[config.mk]
export PLATFORM = ihp-sg13g2
export DESIGN_NAME = uart_rx_edge_bit_counter_p
export DESIGN_NICKNAME = d
export VERILOG_FILES = /design/src/rtl/uart_rx_pkg.sv /design/src/rtl/uart_rx_sample_decode.sv /design/src/rtl/uart_rx_edge_bit_counter_p.sv
export SDC_FILE = /design/constraint.sdc
export NUM_CORES = 1
export LEC_CHECK = 0
export BUFFER_PORTS_ARGS = -buffer_cell sg13g2_buf_2
export CAP_MARGIN = 5
export CORE_MARGIN = 25
export CORE_UTILIZATION = 50
export DETAILED_ROUTE_END_ITERATION = 7
export PLACE_DENSITY = 0.75
export SKIP_LAST_GASP = 1
export SYNTH_ARGS = -nofsm -noshare
export SYNTH_HDL_FRONTEND = slang
export SYNTH_SLANG_ARGS = --single-unit
[constraint.sdc]
create_clock -name clk -period 2.6 [get_ports clk]
set_clock_uncertainty 0.05 [all_clocks]
set_input_delay 0.78 -clock clk [delete_from_list [all_inputs] [get_ports clk]]
set_output_delay 0.78 -clock clk [all_outputs]
set_load 0.01 [all_outputs]
[src/rtl/uart_rx_pkg.sv]
//------------------------------------------------------------------------------
// Module   : uart_rx_pkg
// Purpose  : Shared types and constants for the UART RX edge/bit counter and
//            its sample-window decoder.
// Contents : state_t (IDLE, RUN, DONE), prescale/frame limits and the
//            majority-window offsets about the bit midpoint H = P/2.
// Revision : 1.0 - initial release
//------------------------------------------------------------------------------
`default_nettype none

package uart_rx_pkg;

  typedef enum logic [1:0] {
    IDLE = 2'd0,
    RUN  = 2'd1,
    DONE = 2'd2
  } state_t;

  // Prescale substituted when the requested one is illegal
  localparam int PRESCALE_DEFAULT = 16;
  // Smallest prescale that still holds a full 3-edge window
  localparam int PRESCALE_MIN     = 4;
  // Start + stop is the shortest meaningful frame
  localparam int FRAME_BITS_MIN   = 2;

  // Prescales accepted by the base build
  localparam int PRESCALE_LEGAL_A = 8;
  localparam int PRESCALE_LEGAL_B = 16;
  localparam int PRESCALE_LEGAL_C = 32;

  // Majority-window edges relative to the bit midpoint H
  localparam int SAMPLE_OFS_FIRST = -2;
  localparam int SAMPLE_OFS_MID   = -1;
  localparam int SAMPLE_OFS_LAST  = 0;

endpackage

`default_nettype wire

[src/rtl/uart_rx_sample_decode.sv]
//------------------------------------------------------------------------------
// Module   : uart_rx_sample_decode
// Purpose  : Combinational decode of the mid-bit majority window and the
//            end-of-bit strobe from an edge counter and a latched prescale.
//            Shared with the TX-side timing checker.
// Ports    : edge_count  in  edge index within the bit
//            prescale    in  latched prescale P (>= 4)
//            run         in  counter is actively timing a bit
//            sample_en   out edge_count in {H-2, H-1, H}
//            sample_last out edge_count == H
//            bit_done    out edge_count == P-1
// Revision : 1.0 - initial release
//------------------------------------------------------------------------------
`default_nettype none

module uart_rx_sample_decode
  import uart_rx_pkg::*;
#(
  parameter int PRESCALE_W = 6
) (
  input  logic [PRESCALE_W-1:0] edge_count,
  input  logic [PRESCALE_W-1:0] prescale,
  input  logic                  run,
  output logic                  sample_en,
  output logic                  sample_last,
  output logic                  bit_done
);

  // Negative offsets wrap modulo 2^PRESCALE_W; with P >= 4 the sums stay
  // in range, so the result is the true edge index.
  localparam logic [PRESCALE_W-1:0] c_ofs_first = PRESCALE_W'(SAMPLE_OFS_FIRST);
  localparam logic [PRESCALE_W-1:0] c_ofs_mid   = PRESCALE_W'(SAMPLE_OFS_MID);
  localparam logic [PRESCALE_W-1:0] c_ofs_last  = PRESCALE_W'(SAMPLE_OFS_LAST);

  logic [PRESCALE_W-1:0] w_half;
  logic [PRESCALE_W-1:0] w_first;
  logic [PRESCALE_W-1:0] w_mid;
  logic [PRESCALE_W-1:0] w_last;

  assign w_half  = prescale >> 1;
  assign w_first = w_half + c_ofs_first;
  assign w_mid   = w_half + c_ofs_mid;
  assign w_last  = w_half + c_ofs_last;

  assign sample_en   = run & ((edge_count == w_first) |
                              (edge_count == w_mid)   |
                              (edge_count == w_last));
  assign sample_last = run & (edge_count == w_last);
  assign bit_done    = run & (edge_count == (prescale - PRESCALE_W'(1)));

endmodule

`default_nettype wire

[src/rtl/uart_rx_edge_bit_counter_p.sv]
//------------------------------------------------------------------------------
// Module   : uart_rx_edge_bit_counter_p
// Purpose  : Oversampling edge/bit counter for the UART RX path. Counts edges
//            within a bit and bits within a frame, and provides the sample
//            window strobes, end-of-bit and frame completion.
// Ports    : clk         in  receive oversampling clock
//            rst         in  asynchronous active-low reset
//            enable      in  frame in progress (from RX FSM)
//            prescale    in  requested edges per bit
//            frame_bits  in  bits per frame (start+data+parity+stop)
//            edge_count  out edge index within the bit
//            bit_count   out bit index within the frame
//            sample_en   out majority window active
//            sample_last out last edge of the majority window
//            bit_done    out last edge of the bit
//            frame_done  out one-cycle pulse after the final bit
//            cfg_err     out latched prescale was illegal (16 used instead)
// Config   : UART_RX_PRESCALE_ANY_EN - accept any even prescale >= 4
//            instead of only 8/16/32.
// Revision : 1.0 - initial release
//------------------------------------------------------------------------------
`default_nettype none

module uart_rx_edge_bit_counter_p
  import uart_rx_pkg::*;
#(
  parameter int PRESCALE_W = 6,
  parameter int BIT_CNT_W  = 4
) (
  input  logic                  clk,
  input  logic                  rst,
  input  logic                  enable,
  input  logic [PRESCALE_W-1:0] prescale,
  input  logic [BIT_CNT_W-1:0]  frame_bits,
  output logic [PRESCALE_W-1:0] edge_count,
  output logic [BIT_CNT_W-1:0]  bit_count,
  output logic                  sample_en,
  output logic                  sample_last,
  output logic                  bit_done,
  output logic                  frame_done,
  output logic                  cfg_err
);

  state_t                r_state;
  logic [PRESCALE_W-1:0] r_p;
  logic [BIT_CNT_W-1:0]  r_f;

  logic                  w_legal;
  logic [PRESCALE_W-1:0] w_p_eff;
  logic [BIT_CNT_W-1:0]  w_f_eff;
  logic                  w_run;
  logic                  w_bit_last;

`ifdef UART_RX_PRESCALE_ANY_EN
  // Any even value from the minimum up; the top even code 2^W-2 is the
  // largest even value the port can carry, so no upper check is needed.
  assign w_legal = ~prescale[0] && (int'(prescale) >= PRESCALE_MIN);
`else
  assign w_legal = (int'(prescale) == PRESCALE_LEGAL_A) ||
                   (int'(prescale) == PRESCALE_LEGAL_B) ||
                   (int'(prescale) == PRESCALE_LEGAL_C);
`endif

  assign w_p_eff = w_legal ? prescale : PRESCALE_W'(PRESCALE_DEFAULT);
  assign w_f_eff = (int'(frame_bits) < FRAME_BITS_MIN) ?
                   BIT_CNT_W'(FRAME_BITS_MIN) : frame_bits;

  assign w_run      = (r_state == RUN);
  assign w_bit_last = (bit_count == (r_f - BIT_CNT_W'(1)));

  // Strobes decode the registered counters against the latched prescale,
  // so they are glitch-free relative to clk and low outside RUN.
  uart_rx_sample_decode #(
    .PRESCALE_W (PRESCALE_W)
  ) u_decode (
    .edge_count  (edge_count),
    .prescale    (r_p),
    .run         (w_run),
    .sample_en   (sample_en),
    .sample_last (sample_last),
    .bit_done    (bit_done)
  );

  always_ff @(posedge clk or negedge rst) begin
    if (!rst) begin
      r_state    <= IDLE;
      r_p        <= PRESCALE_W'(PRESCALE_DEFAULT);
      r_f        <= BIT_CNT_W'(FRAME_BITS_MIN);
      edge_count <= '0;
      bit_count  <= '0;
      frame_done <= 1'b0;
      cfg_err    <= 1'b0;
    end else begin
      frame_done <= 1'b0;
      case (r_state)
        IDLE: begin
          edge_count <= '0;
          bit_count  <= '0;
          if (enable) begin
            // Configuration is sampled only here; later input changes
            // cannot disturb a frame in flight.
            r_p     <= w_p_eff;
            r_f     <= w_f_eff;
            cfg_err <= ~w_legal;
            r_state <= RUN;
          end
        end
        RUN: begin
          if (!enable) begin
            edge_count <= '0;
            bit_count  <= '0;
            r_state    <= IDLE;
          end else if (bit_done) begin
            edge_count <= '0;
            if (w_bit_last) begin
              bit_count  <= '0;
              frame_done <= 1'b1;
              r_state    <= DONE;
            end else begin
              bit_count <= bit_count + BIT_CNT_W'(1);
            end
          end else begin
            edge_count <= edge_count + PRESCALE_W'(1);
          end
        end
        DONE: begin
          edge_count <= '0;
          bit_count  <= '0;
          if (!enable) begin
            r_state <= IDLE;
          end
        end
        default: begin
          edge_count <= '0;
          bit_count  <= '0;
          r_state    <= IDLE;
        end
      endcase
    end
  end

endmodule

`default_nettype wire
[ihp-sg13g2_excerpts/config.mk]
# From ihp-sg13g2/config.mk (excerpt)
# A value set with ?= is a default, which the design's own settings replace.
export DONT_USE_CELLS += \
sg13g2_lgcp_1 \
sg13g2_sighold \
sg13g2_slgcp_1 \
sg13g2_dfrbp_2
export IO_PLACER_V ?= Metal2
export IO_PLACER_H ?= Metal3
export CORE_MARGIN ?= 17.5
export PLACE_DENSITY ?= 0.65
export MIN_ROUTING_LAYER    ?= Metal2
export MAX_ROUTING_LAYER    ?= Metal5
[ihp-sg13g2_excerpts/tech.lef]
# From ihp-sg13g2/lef/sg13g2_tech.lef (excerpt)
LAYER Metal1
  TYPE ROUTING ;
  DIRECTION HORIZONTAL ;
  PITCH 0.42 ;
  WIDTH 0.16 ;
END Metal1
LAYER Metal2
  TYPE ROUTING ;
  DIRECTION VERTICAL ;
  PITCH 0.48 ;
  WIDTH 0.20 ;
END Metal2
LAYER Metal3
  TYPE ROUTING ;
  DIRECTION HORIZONTAL ;
  PITCH 0.42 ;
  WIDTH 0.20 ;
END Metal3
LAYER Metal4
  TYPE ROUTING ;
  DIRECTION VERTICAL ;
  PITCH 0.48 ;
  WIDTH 0.20 ;
END Metal4
LAYER Metal5
  TYPE ROUTING ;
  DIRECTION HORIZONTAL ;
  PITCH 0.42 ;
  WIDTH 0.20 ;
END Metal5
# From ihp-sg13g2/lef/sg13g2_stdcell.lef (excerpt)
SITE CoreSite
  CLASS CORE ;
  SIZE 0.48 BY 3.78 ;
END CoreSite
[ihp-sg13g2_excerpts/setRC.tcl]
# From ihp-sg13g2/setRC.tcl (excerpt)
# kohm/um and pF/um, for estimates until the routed wires are extracted.
set_layer_rc -layer Metal2 -resistance 2.53519E-03 -capacitance 1.69121E-04
set_layer_rc -layer Metal3 -resistance 1.54329E-03 -capacitance 1.82832E-04
set_layer_rc -layer Metal4 -resistance 6.31424E-04 -capacitance 1.66454E-04
set_layer_rc -layer Metal5 -resistance 6.84051E-04 -capacitance 8.57431E-05
set_wire_rc -signal -resistance 2.07259E-03 -capacitance 1.73072E-04
set_wire_rc -clock -resistance 2.48603E-03 -capacitance 1.44812E-04
[ihp-sg13g2_excerpts/cells.lib]
/* Parts of the Liberty data used for synthesis and timing (excerpt, values as in the source).
   Cells: for some kinds of gate, the type with the most instances after synthesis of run 1. It also
   covers part of the worst setup path after synthesis of run 1. Delay tables are given for some
   arcs of that path. Everything else is left out. */
/* ihp-sg13g2/lib/sg13g2_stdcell_typ_1p20V_25C.lib */
library (sg13g2_stdcell_typ_1p20V_25C) {
  delay_model : table_lookup;
  capacitive_load_unit (1,pf);
  leakage_power_unit : "1pW";
  time_unit : "1ns";
  voltage_unit : "1V";
  nom_temperature : 25;
  nom_voltage : 1.2;
  operating_conditions (sg13g2_stdcell_typ_1p20V_25C) {
    process : 1;
    temperature : 25;
    voltage : 1.2;
  }
  lu_table_template (TIMING_DELAY_7x7ds1) {
    variable_1 : input_net_transition;
    variable_2 : total_output_net_capacitance;
  }
  cell (sg13g2_and2_1) {
    area : 9.072;
    pin (X) {
      direction : "output";
      function : "(A*B)";
      timing () {
        related_pin : "B";
        timing_sense : positive_unate;
        timing_type : combinational;
        cell_rise (TIMING_DELAY_7x7ds1) {
          index_1 ("0.0186, 0.0966, 0.174, 0.3294, 0.6408, 1.263, 2.5074");
          index_2 ("0.001, 0.0234, 0.039, 0.0648, 0.108, 0.18, 0.3");
          values ( \
            "0.0708644, 0.139707, 0.183297, 0.254913, 0.374553, 0.573992, 0.906072", \
            "0.101782, 0.171414, 0.21506, 0.286705, 0.406499, 0.60576, 0.938076", \
            "0.12286, 0.19369, 0.237393, 0.309169, 0.428788, 0.628273, 0.960245", \
            "0.153264, 0.226618, 0.270243, 0.341977, 0.461873, 0.661303, 0.993491", \
            "0.194895, 0.275986, 0.319144, 0.390797, 0.510158, 0.709518, 1.04161", \
            "0.249501, 0.343695, 0.388548, 0.460117, 0.57928, 0.778562, 1.11102", \
            "0.321032, 0.436225, 0.485923, 0.559083, 0.679413, 0.879465, 1.2122" \
          );
        }
      }
    }
    pin (A) {
      direction : "input";
      capacitance : 0.00254256;
    }
    pin (B) {
      direction : "input";
      capacitance : 0.00253612;
    }
  }
  cell (sg13g2_dfrbpq_1) {
    area : 48.9888;
    cell_leakage_power : 510.516;
    pin (Q) {
      direction : "output";
      function : "IQ";
      timing () {
        related_pin : "CLK";
        timing_sense : non_unate;
        timing_type : rising_edge;
        cell_rise (TIMING_DELAY_7x7ds1) {
          index_1 ("0.0186, 0.0966, 0.174, 0.3294, 0.6408, 1.263, 2.5074");
          index_2 ("0.001, 0.0234, 0.039, 0.0648, 0.108, 0.18, 0.3");
          values ( \
            "0.156312, 0.221556, 0.264872, 0.336742, 0.456284, 0.655461, 0.98727", \
            "0.193883, 0.259702, 0.303134, 0.374646, 0.494267, 0.693571, 1.02603", \
            "0.219552, 0.28525, 0.328671, 0.400172, 0.519756, 0.718981, 1.05283", \
            "0.258003, 0.323679, 0.367198, 0.438686, 0.558207, 0.75734, 1.0894", \
            "0.313349, 0.378983, 0.422406, 0.494019, 0.613563, 0.812697, 1.14462", \
            "0.389671, 0.455303, 0.498808, 0.570266, 0.689911, 0.889149, 1.22102", \
            "0.492522, 0.55849, 0.601935, 0.673454, 0.793027, 0.992345, 1.32417" \
          );
        }
      }
    }
    pin (CLK) {
      direction : "input";
      capacitance : 0.00276968;
    }
    pin (D) {
      direction : "input";
      capacitance : 0.00141962;
    }
    pin (RESET_B) {
      direction : "input";
      capacitance : 0.00508666;
    }
    ff (IQ,IQN) {
      clear : "RESET_B'";
      clocked_on : "CLK";
      next_state : "D";
    }
  }
  cell (sg13g2_nand2_1) {
    area : 7.2576;
    cell_leakage_power : 81.2456;
    pin (Y) {
      direction : "output";
      function : "!(A*B)";
    }
    pin (A) {
      direction : "input";
      capacitance : 0.00288593;
    }
    pin (B) {
      direction : "input";
      capacitance : 0.00297812;
    }
  }
  cell (sg13g2_nor2_1) {
    area : 7.2576;
    cell_leakage_power : 82.9235;
    pin (Y) {
      direction : "output";
      function : "!(A+B)";
    }
    pin (A) {
      direction : "input";
      capacitance : 0.00304068;
    }
    pin (B) {
      direction : "input";
      capacitance : 0.00291906;
    }
  }
}
Word level (Yosys, flattened, before mapping)
Cells that the tools add are included.

operators by class
  equality and inequality tests = 14
  reduce and logical (&&, ||, !) cells = 5
  bitwise gates (word level) = 6
  $add $sub $neg = 6
  muxes and demuxes = 19
  magnitude comparators = 1

operators with widths
  kind                                                         number
  two-way mux 6 bit                                            4
  two-way mux 4 bit                                            5
  equality test 6 bit                                          3
  adder 5 x 6 -> 6 bit (second input constant)                 2
  equality test 6 bit (second input constant)                  2
  two-way mux 2 bit                                            5
  adder 6 x 1 -> 6 bit (second input constant)                 1
  equality test 6 x 5 -> 1 bit                                 1
  equality test 6 x 5 -> 1 bit (second input constant)         1
  inequality test 3 bit (second input constant)                2
  one-hot mux 2 bit (3 select lines)                           1
  subtractor 6 x 1 -> 6 bit (second input constant)            1
  adder 4 x 1 -> 4 bit (second input constant)                 1
  equality test 4 bit                                          1
  less-than comparator 4 x 2 -> 1 bit (second input constant)  1
  two-way mux 1 bit                                            4
  inequality test 2 bit (second input constant)                2
  AND reduction 4 bit                                          1
  subtractor 4 x 1 -> 4 bit (second input constant)            1
  AND 1 bit                                                    3
  equality test 2 x 1 -> 1 bit (second input constant)         1
  equality test 2 bit (second input constant)                  1
  zero test 2 bit                                              1
  logical OR 1 bit                                             2
  other kinds (3)                                              4

storage, ports and cells
  word-level logic and storage cells = 58
  input bits = 13
  flip-flop bits (word level) = 24

Logic depth before layout (Yosys ltp)
Gate-level depths: netlist of run 1.

  depth in word-level cells = 6
  mapped depth = 8

Hierarchy
A second synthesis of run 1 with hierarchy kept.

unflattened totals
  cells, all modules = 181
  area, all modules = 2,779.6 µm²

by module, submodules not included
  module                      cells an instance  times used  sequential area each (µm²)  area each (µm²)
  uart_rx_edge_bit_counter_p  113                1           1,028.8                     1,977.7
  uart_rx_sample_decode       68                 1           0.0                         801.9

Worst setup path before layout of run 1
No wires, ideal clock.

  path kind = reg2out
  from = reg edge_count[5]
  to = out bit_done
  data arrival time = 0.958 ns
  setup slack = 0.812 ns
  cell stages (with the launch flop) = 7
  buffers on the path = 1
  cell sequence = dfrbpq_1 > xor2_1 > and2_1 > a221oi_1 > or2_2 > buf_8 > nor2_1

between the ends
  word-level cells in the longest chain between the ends = 2

RTL lines
  item                      RTL line                           RTL
  start: declaration        uart_rx_edge_bit_counter_p.sv:35   output logic [PRESCALE_W-1:0] edge_count,
  start signal: assignment  uart_rx_edge_bit_counter_p.sv:123  edge_count <= edge_count + PRESCALE_W'(1);
  equality test 6 bit       uart_rx_sample_decode.sv:49        assign bit_done = run & (edge_count == (prescale - PRESCALE_W'(1)));
  AND 1 bit                 uart_rx_sample_decode.sv:49
  end: declaration          uart_rx_edge_bit_counter_p.sv:39   output logic bit_done,

Every way passes these cells.

Worst setup path in the final report of run 1
  from = reg edge_count[3]
  to = out bit_done

The elaborated chain is that of the path after synthesis.

The excerpt's cells in the synthesized netlist of run 1
instances and area
  cell              number  total area (µm²)
  dfrbpq_1          21      1,028.8
  nor2_1            17      123.4
  nand2_1           14      101.6
  and2_1            4       36.3
  other types (25)  91      1,028.6
  total             147     2,318.7

Slew, load and delay along the worst setup path after synthesis of run 1
No wires, ideal clock.

launch
  path kind = reg2out
  clock arrival at the launching flip-flop = 0.0000 ns

arcs
  cell      pins    edge in and out  slew at the input (ns)  output load (pF)  arc delay (ns)  arrival at the output (ns)
  dfrbpq_1  CLK->Q  rise->rise       0.0000                  0.0326            0.2381          0.2381
  xor2_1    A->X    rise->rise       0.1402                  0.0086            0.1676          0.4057
  and2_1    B->X    rise->rise       0.1065                  0.0031            0.1110          0.5167
  a221oi_1  B2->Y   rise->fall       0.0294                  0.0100            0.0928          0.6094
  or2_2     B->X    fall->fall       0.1096                  0.0114            0.1713          0.7807
  buf_8     A->X    fall->fall       0.0477                  0.0267            0.0860          0.8667
  nor2_1    B->Y    fall->rise       0.0265                  0.0100            0.0915          0.9582

at the end point
  data arrival time = 0.9582 ns
  required time = 1.7700 ns
  setup slack = 0.8118 ns

==> run metrics, run 1 <==
Crit Reg-Reg Startpoint=edge_count[5]; Setup Crit Path Kind=register to primary output; Clock Sinks=21; min-delay src=cfg_err; wire per inst=23.6 um; Register-to-Register Path Depth=7; well tap count=0; switching pwr=0.000124 W; Root Buffer=buf_2; Fmax=469 MHz; gr usage total=4.63%; vias per cell=6.04; Final Core Density=60.4%; pins over their fanout limit=0; Reg-to-Reg End=bit_count[2]; initial core utilization=53.7%; global-route wire length before repair=7.08 mm; antenna violations before repair=0; layout cell share with drive strength beyond 1=18.9%; Post-CTS Setup Bufs=0; First DRT Iteration DRCs=79; core area=4320 sq um; Pleak=117 nW; WL final=4.37 mm; Post-Syn Instances=147; clk slew on worst S/H paths=0.07 ns; syn nets=160; synth unique cells=29; Max Slew Vio Count=0; Worst-Skew Late Latency=0.21 ns; H-tree levels=2; Synth Warn #=1; Critical Path Fanout Max=6; hold endpoint=cfg_err; RD Place Congestion=0.539; fin crit period=2.13 ns; fin crit share=82.0%; mapped cell area=2320 sq um; status=finished, final reports clean; register area share after synthesis=44.4%; Max Cap Violations=0; Die Area=13900 sq um; DP Area=2550 sq um; clock power share=17.8%; WHS Path Cells=2; peak supply drop=1420 uV; DR vias=1117; Sequential Power Share=71.7%; crit end category=primary output; Die X=118 um; Net Sw Frac=18.9%; DP Cell Count=177; Relative slew margins=89.5%; I/O pin count=28; vias in the first global route=1135; worst slew pin tran=0.263 ns; Synth Register Bits=21; synthesized area per cell=15.8 sq um; nets=197; port buffer count=27; row cnt=17; min-delay worst type=register to register; pwr/cell area=253 nW/um^2; CTS tree=done; post-DP HPWL=3.39 mm; hold slack=0.266 ns; Residual DRC=0; cts hold-fix bufs=0; final instance area=2610 sq um; Crit path required time=1.77 ns; TritonCTS Buffers=5; Post-DRT Antenna Nets=0; clk buf depth=2; Post-Route Setup TNS=0 ns; area grow syn2layout=12.4%; Congestion Overflow GR=0; Final Non-Filler Cells=185; post-CTS sizing=0; Final Hold Fails=0; largest net degree at the start of global routing=9; RSZ-0062 raised after global routing=false; reg2reg setup slack=1.13 ns; critical path startpoint=edge_count[3]; crit path DAT=1.30 ns; Die H=118 um; router iterations before antenna repair=4; combinational share of power=10.6%; count of final setup violators=0; critical path startpoint category=register; ANT cells=0; Power Internal=0.000535 W
==> stage by stage <==
stage                     worst slack, ns  power (W)
after floorplan                     0.812   0.000523
after global placement              0.775   0.000547
after detailed placement            0.720   0.000551
after CTS                           0.465   0.000664
after global routing                0.335   0.000691
final                               0.468   0.000660
==> metal layers <==
layer	wire [um]	global-route usage, %
Metal2	2460	12.3
Metal3	1880	6.89
Metal5	0	0
Metal4	27	0
==> kinds of logic after synthesis <==
logic type	after synthesis	synth area share, %
DFF	21	44.4
AOI/OAI and AO/OA	26	11.7
xor gates and xnor gates	10	6.26
and+or+nand+nor	76	29.6
muxes	5	3.91
buffers and inverters	9	4.15
==> power groups by stage <==
stage	clock, W	sequential [W]	combinational [W]
after floorplan	0	0.000479	0.0000438
after global placement	0	0.000481	0.0000667
after detailed placement	0	0.000481	0.0000695
after CTS	0.000121	0.000473	0.0000699
after global routing	0.000138	0.000474	0.0000785
final	0.000117	0.000473	0.0000698
==> sequential cells by signal, indices dropped and copies added, names as in the netlist <==
signal	cells
bit_count	4
cfg_err	1
edge_count	6
frame_done	1
r_f	4
r_p	3
r_state	2
==> critical path, stage by stage (launching register included) <==
cell	delay, ns
dfrbpq_1	0.25
buf_1	0.14
nand2b_1	0.11
nor4_1	0.13
a221oi_1	0.11
or2_2	0.19
nor2_1	0.07
buf_2	0.09
==> cells in the mapped netlist <==
master | number | area, sq um
mux2_1 | 5 | 90.7
nor2b_1 | 6 | 54.4
xnor2_1 | 5 | 72.6
nand2_1 | 14 | 102
nand4_1 | 1 | 10.9
nand3_1 | 2 | 18.1
buf_4 | 1 | 14.5
xor2_1 | 5 | 72.6
buf_1 | 1 | 7.26
or2_1 | 1 | 9.07
or3_1 | 1 | 12.7
nand3b_1 | 6 | 76.2
a21o_1 | 5 | 63.5
nand2b_2 | 1 | 14.5
nor4_1 | 5 | 54.4
a22oi_1 | 4 | 43.4
or2_2 | 1 | 10.9
or4_1 | 1 | 14.5
a21oi_1 | 8 | 72.6
buf_8 | 2 | 47.2
a221oi_1 | 2 | 29.0
nand2b_1 | 8 | 72.6
nor2b_2 | 1 | 12.7
nor2_1 | 17 | 123
and2_1 | 4 | 36.3
o21ai_1 | 7 | 63.5
inv_1 | 5 | 27.2
nor3_1 | 7 | 63.5
dfrbpq_1 | 21 | 1030
==> worst max path at each step <==
stage	to	slack, ns	cells past startpoint
global placement	bit_done	0.78	6
global route	bit_done	0.33	7
CTS	bit_done	0.47	7
finish	bit_done	0.47	7
floorplan	bit_done	0.81	6
detailed placement	bit_done	0.72	6
==> area by class of cell <==
cell class / instances / area, sq um
timing repair buffer: 34 / 296
clock inverter: 3 / 16.3
fill: 240 / 1710
sequential: 21 / 1030
inverter: 5 / 27.2
clock buffer: 5 / 45.4
multi-input combinational: 117 / 1190
==> placed cells by master, fill, tap and decap left out, types with 2 or more instances in the layout <==
cell / n
a21o_1: 5
a21oi_1: 8
a221oi_1: 2
a22oi_1: 4
and2_1: 4
buf_1: 7
buf_2: 32
dfrbpq_1: 21
inv_1: 8
mux2_1: 5
nand2_1: 14
nand2b_1: 8
nand3_1: 2
nand3b_1: 6
nor2_1: 17
nor2b_1: 6
nor3_1: 7
nor4_1: 5
o21ai_1: 7
xnor2_1: 5
xor2_1: 5
(Power assumes the default switching activity.)
==> inputs of run 2 (changes only) <==
--- a/config.mk
+++ b/config.mk
@@ -5,12 +5,13 @@
 export SDC_FILE = /design/constraint.sdc
 export NUM_CORES = 1
 export LEC_CHECK = 0
+export ABC_AREA = 1
 export BUFFER_PORTS_ARGS = -buffer_cell sg13g2_buf_2
 export CAP_MARGIN = 5
 export CORE_MARGIN = 25
-export CORE_UTILIZATION = 50
+export CORE_UTILIZATION = 49
 export DETAILED_ROUTE_END_ITERATION = 7
-export PLACE_DENSITY = 0.75
+export PLACE_DENSITY = 0.76
 export SKIP_LAST_GASP = 1
 export SYNTH_ARGS = -nofsm -noshare
 export SYNTH_HDL_FRONTEND = slang
==> constraint.sdc (replaced) <==
create_clock -name clk -period 1.86 [get_ports clk]
set_clock_uncertainty 0.05 [all_clocks]
set_input_delay 0.558 -clock clk [delete_from_list [all_inputs] [get_ports clk]]
set_output_delay 0.558 -clock clk [all_outputs]
set_load 0.01 [all_outputs]
==> run 2 against run 1 <==
Final cell count rose by 9.7%. Non-clock buffer count unchanged. Utilization grew 0.32 points. Setup slack lost 0.37 ns. Clock-buffer cell count is the same. Cell area up 1.3%. Combinational power grew to 4.2 times the previous value. Die area rose by 0.81%.
==> run metrics, run 2 <==
largest cells by area after synthesis=dfrbpq_1 (45%), nand2_1 (11%), xnor2_1 (6.9%); well tap count=0 (unchanged); vias per cell=5.38 (-11%); CP most frequent cell=nand2_1; Synth Register Bits=21 (unchanged); Critical Path Fanout Max=6 (unchanged); TritonCTS Buffers=5 (unchanged); length of routed wiring on Metal2=2.33 mm (-5.1%); grt Metal2 use=11.1% (-1.2 points); pins over their fanout limit=0 (unchanged); largest registers=edge_count: 6 flops, bit_count: 4 flops, r_f: 4 flops; Sequential Power Share=62.9% (-8.8 points); peak supply drop=6620 uV (+360%); critical path startpoint category=register; Clock Sinks=21 (unchanged); crit end category=primary output; Die Area=14100 sq um (+0.81%); syn nets=176 (+10%); Post-DRT Antenna Nets=0 (unchanged); Setup Crit Path Kind=register to primary output; combinational share of power=24.1% (+14 points); Synth Warn #=1 (unchanged); Top reg by flops=edge_count; layout cell share with drive strength beyond 1=22.7% (+3.7 points); GR peak layer=Metal2; clk buf depth=2 (unchanged); port buffer count=27 (unchanged); ys flop type=dfrbpq_1; WL Metal3=1.84 mm (-2.5%); nets=215 (+9.1%); initial core utilization=53.0% (-0.71 points); final instance area=2640 sq um (+1.3%); H-tree levels=2 (unchanged); Power Total=0.00122 W (+84%); min-delay worst type=register to register; Final Hold Fails=0 (unchanged); DP Cell Count=192 (+8.5%); I/O pin count=28 (unchanged); vias in the first global route=1067 (-6.0%); CTS tree=done; fin crit period=1.76 ns; Final Core Density=60.7% (+0.32 points); Cell Chain, Critical Path=inv_1 -> nand2_1 -> nand2_1 -> nor3_2 -> nand3_1 -> nor2_1 -> a21o_1 -> buf_2; Net Sw Frac=26.3% (+7.4 points); register area share after synthesis=44.6% (+0.28 points); count of final setup violators=0 (unchanged); GR Layer Usage Metal3=6.48% (-0.41 points); largest net degree at the start of global routing=9 (unchanged); fin crit share=94.6%; Slowest-stage cell, CP=dfrbpq_2; ANT cells=0 (unchanged); gr usage total=4.26% (-0.37 points); Congestion Overflow GR=0 (unchanged); count leader, synth=nand2_1; Max Slew Vio Count=0 (unchanged); Largest delay share family, worst path=simple AND/OR/NAND/NOR gates; Root Buffer=buf_2; mapped cell area=2300 sq um (-0.63%); synth cell count leaders=nand2_1 (34), dfrbpq_1 (21), inv_1 (20); status=finished, final reports clean; clk slew on worst S/H paths=0.06 ns (about the same); DP Area=2550 sq um (about the same); WL final=4.25 mm (-2.9%); Fmax=568 MHz; commonest cells after routing, fill and taps aside=nand2_1 (34), buf_2 (32), inv_1 (23), dfrbpq_1 (20), nor2_1 (16); synth unique cells=25 (-14%); max incr delay on CP=0.23 ns (-0.02 ns); Final Non-Filler Cells=203 (+9.7%); RSZ-0062 raised after global routing=true; area grow syn2layout=14.6%; commonest non-fill, non-tap cell in the layout=nand2_1; switching pwr=0.000320 W (+160%); Max Cap Violations=0 (unchanged); Die H=119 um (+0.40%); max reg flops=6 (unchanged); worst slew pin tran=0.234 ns (-0.0290 ns); global-route wire length before repair=6.52 mm (-7.9%); Post-Syn Instances=163 (+11%); worst path bufs/invs=2 (unchanged); GRT Metal4 Usage=0% (unchanged); row cnt=17 (unchanged); Yosys top cell by area=dfrbpq_1; Power Internal=0.000896 W (+67%); Metal4 wire length=76 um (+180%); First DRT Iteration DRCs=56 (-29%); Residual DRC=0 (unchanged); top cell type's share of synthesized area=44.6% (+0.28 points); clock power share=13.0% (-4.8 points); Relative slew margins=90.7% (+1.2 points); antenna violations before repair=0 (unchanged); post-DP HPWL=3.37 mm (-0.50%); Worst-Skew Late Latency=0.20 ns (about the same); Fill cells=237 (-1.3%); Pleak=119 nW (+2.3%); pwr/cell area=461 nW/um^2 (+82%); crit path DAT=1.15 ns (-0.15 ns); Crit path required time=1.25 ns (-0.52 ns); Die X=119 um (+0.40%); RD Place Congestion=0.511 (-5.1%); synthesized area per cell=14.1 sq um (-10%); wire per inst=20.9 um (-11%); DR vias=1092 (-2.2%); core area=4350 sq um (+0.71%); router iterations before antenna repair=4 (unchanged)
-- run 2: cell type report --
class	count	area, sq um	share of cell area [%]
inverter	23	134	5.09
timing repair buffer	34	296	11.2
clock buffer	5	45.4	1.72
multi-input combinational	117	1120	42.3
sequential	21	1030	39.0
clock inverter	3	16.3	0.619
-- run 2: power groups by stage --
stage               Sequential [W]  Combinational (W)  Clock (W)
floorplan                 0.000758           0.000249          0
global route              0.000771           0.000334   0.000179
finish                    0.000765           0.000293   0.000158
global placement          0.000772           0.000282          0
CTS                       0.000764           0.000293   0.000162
detailed placement        0.000776           0.000291          0
-- run 2: cell families (layout without fill, tap and decap cells) --
family / count (synthesis) / in the layout / share of synthesized area, %
XOR/XNOR: 15 / 15 / 9.45
AO/OA/AOI/OAI: 13 / 13 / 5.28
multiplexers: 1 / 1 / 0.787
flip-flops: 21 / 21 / 44.6
buffers and inverters: 25 / 65 / 7.17
AND/OR/NAND/NOR: 88 / 88 / 32.7
-- run 2: final timing paths --
kind	cells past startpoint	endpoint	startpoint	slack, ns
setup / recovery	8	sample_en	edge_count[4]	0.1
hold / removal	2	cfg_err	cfg_err	0.27
setup reg to reg	8	edge_count[3]	r_p[3]	0.65
hold reg to reg	2	cfg_err	cfg_err	0.27
max in group asynchronous	2	r_f[2]	rst	0.91
min in group asynchronous	1	edge_count[2]	rst	0.55
-- run 2: repair_timing --
action / 4_1_cts / 5_1_grt
hold buffers: 0 / 0
gates resized for setup: 0 / 2
endpoints found under the setup margin: 0 / 3
setup buffers: 0 / 3
-- run 2: metrics by stage --
stage	TNS, ns	hold WS, ns	setup WS (ns)
floorplan	0	0.239	0.402
global placement	0	0.243	0.317
detailed placement	0	0.247	0.267
CTS	0	0.264	0.0289
global route	-0.0565	0.296	-0.0565
finish	0	0.265	0.0997
-- run 2: worst min-delay path, delay by kind of cell, from the launching register on --
family | cells | cell delay [ns]
AO/OA/AOI/OAI | 1 | 0.03
flip-flops | 1 | 0.19
AND/OR/NAND/NOR | 1 | 0.06
-- run 2: routing by layer --
layer / vias up / share of wire, %
Metal1: 612 / -
Metal2: 469 / 55
Metal3: 11 / 43
Metal4: 0 / 1.8
Metal5: - / 0
==> inputs of run 3 (changes only) <==
--- a/config.mk
+++ b/config.mk
@@ -8,7 +8,6 @@
 export ABC_AREA = 1
 export BUFFER_PORTS_ARGS = -buffer_cell sg13g2_buf_2
 export CAP_MARGIN = 5
-export CORE_MARGIN = 25
 export CORE_UTILIZATION = 49
 export DETAILED_ROUTE_END_ITERATION = 7
 export PLACE_DENSITY = 0.76
==> run 3 against run 2 <==
Flip-flop and latch count unchanged. Non-clock buffer count up 1. Hold slack lost 0.0082 ns. Largest cell class unchanged. Clock-buffer cell count is the same. Sequential share of layout area shrank 0.11 points. Register-to-register slack is essentially flat. Critical path type unchanged. Routed wire length is 10% lower.
==> run metrics, run 3 (same netlist as run 2, synthesis figures left out) <==
Relative slew margins=88.8% (-1.9 points); Sequential Power Share=63.2% (+0.3 points); Final Non-Filler Cells=204 (+0.49%); min-delay src=cfg_err; row cnt=17 (unchanged); Cell Chain, Critical Path=inv_1 -> nand2_1 -> nand2_1 -> nor3_2 -> nand3_1 -> nor2_1 -> a21o_1 -> buf_2; well tap count=0 (unchanged); port buffer count=27 (unchanged); Net Sw Frac=25.9% (-0.38 points); worst slew pin tran=0.282 ns (+0.0484 ns); WL final=3.82 mm (-10%); TritonCTS Buffers=5 (unchanged); hold slack=0.257 ns (-0.00817 ns); fin crit period=1.73 ns (-0.0337 ns); count of final setup violators=0 (unchanged); CP most frequent cell=nand2_1; critical path startpoint=edge_count[4]; peak supply drop=3280 uV (-50%); fin crit share=92.8% (-1.8 points); DR vias=1106 (+1.3%); vias in the first global route=1110 (+4.0%); Power Internal=0.000895 W (-0.13%); cts hold-fix bufs=0 (unchanged); combinational share of power=23.8% (-0.3 points); wire per inst=18.7 um (-10%); DP Worst Slack=0.303 ns (+0.0367 ns); Die Area=10700 sq um (-24%); H-tree levels=2 (unchanged); gr usage total=5.37% (+1.1 points); router iterations before antenna repair=4 (unchanged); critical path startpoint category=register; Congestion Overflow GR=0 (unchanged); Setup Crit Path Kind=register to primary output; pins over their fanout limit=0 (unchanged); Clock Sinks=21 (unchanged); largest registers=edge_count: 6 flops, bit_count: 4 flops, r_f: 4 flops; min-delay worst type=register to register; max incr delay on CP=0.23 ns (about the same); switching pwr=0.000313 W (-2.1%); Worst-Skew Late Latency=0.20 ns (about the same); Die H=104 um (-13%); largest net degree at the start of global routing=9 (unchanged); post-DP HPWL=3.02 mm (-10%); Root Buffer=buf_2; Critical Path Fanout Max=6 (unchanged); clock power share=12.9% (about the same); Crit path required time=1.25 ns (about the same); ANT cells=0 (unchanged); CTS tree=done; crit path DAT=1.12 ns (-0.03 ns); Fmax=579 MHz (+2.0%); RD Place Congestion=0.549 (+7.4%); Pleak=119 nW (-0.57%); area grow syn2layout=14.9%; status=finished, final reports clean; Crit Reg-Reg Startpoint=r_p[3]; Max Slew Vio Count=0 (unchanged); crit path setup slack, layout=0.133 ns (+0.0337 ns); Top reg by flops=edge_count; crit end category=primary output; clk slew on worst S/H paths=0.06 ns (about the same); Residual DRC=0 (unchanged); layout cell share with drive strength beyond 1=22.5% (-0.11 points); DP Cell Count=192 (unchanged); vias per cell=5.42 (+0.79%); I/O pin count=28 (unchanged); First DRT Iteration DRCs=48 (-14%); Die X=104 um (-13%); global-route wire length before repair=6.36 mm (-2.5%); Post-DRT Antenna Nets=0 (unchanged); commonest cells after routing, fill and taps aside=nand2_1 (34), buf_2 (32), inv_1 (23), dfrbpq_1 (20), nor2_1 (16); Final Hold Fails=0 (unchanged); clk buf depth=2 (unchanged); nets=216 (+0.47%); Max Cap Violations=0 (unchanged); commonest non-fill, non-tap cell in the layout=nand2_1; antenna violations before repair=0 (unchanged); pwr/cell area=457 nW/um^2 (-0.91%); Slowest-stage cell, CP=dfrbpq_2; max reg flops=6 (unchanged); core area=4380 sq um (+0.71%); initial core utilization=52.6% (-0.37 points)
## run 3: stage by stage
step | total power, W | cell area (sq um) | TNS, ns | util [%]
5_1_grt | 0.00128 | 2650 | -0.0171 | 60.4
3_3_place_gp | 0.00105 | 2550 | 0 | 58.2
4_1_cts | 0.00121 | 2610 | 0 | 59.6
2_1_floorplan | 0.00101 | 2300 | 0 | -
3_5_place_dp | 0.00106 | 2550 | 0 | 58.2
6_report | 0.00121 | 2650 | 0 | 60.4
## run 3: layer usage
metal | share of wire (%) | vias to the layer above | track usage (%) | routed length, um
Metal1 | - | 616 | - | -
Metal2 | 52 | 474 | 13.1 | 2000
Metal3 | 45 | 16 | 8.92 | 1730
Metal4 | 2.5 | 0 | 0 | 95
Metal5 | 0 | - | 0 | 0
## run 3: cell type report
cell class | instances | area, sq um
inverters | 23 | 134
multi-input cells | 117 | 1120
clock inverters | 3 | 16.3
repair buffers | 35 | 303
clock buffers | 5 | 45.4
fillers | 249 | 1730
flip-flops and latches | 21 | 1030
## run 3: timing repair
action                                  in CTS  in global routing
setup buffers                                0                  4
endpoints found under the setup margin       0                  3
gates resized for setup                      0                  2
## run 3: final timing paths
check	end	slack, ns	cells past startpoint
min	cfg_err	0.26	2
max in group asynchronous	bit_count[0]	0.97	2
max reg2reg	edge_count[2]	0.65	8
max	sample_en	0.13	8
min reg2reg	cfg_err	0.26	2
min in group asynchronous	edge_count[2]	0.50	1
## run 3: worst max-delay path, delay by kind of cell (launching register included)
kind | cells | cell delay [ns]
AO/OA/AOI/OAI | 1 | 0.09
buffers and inverters | 2 | 0.16
flip-flops | 1 | 0.23
AND/OR/NAND/NOR | 5 | 0.45
## run 3: power by group through the flow
| stage | clock network (W) | logic [W] | registers, W |
|---|---|---|---|
| floorplan | 0 | 0.000249 | 0.000758 |
| global placement | 0 | 0.000279 | 0.000771 |
| detailed placement | 0 | 0.000286 | 0.000776 |
| CTS | 0.000159 | 0.000287 | 0.000765 |
| global route | 0.000180 | 0.000330 | 0.000772 |
| finish | 0.000156 | 0.000288 | 0.000764 |
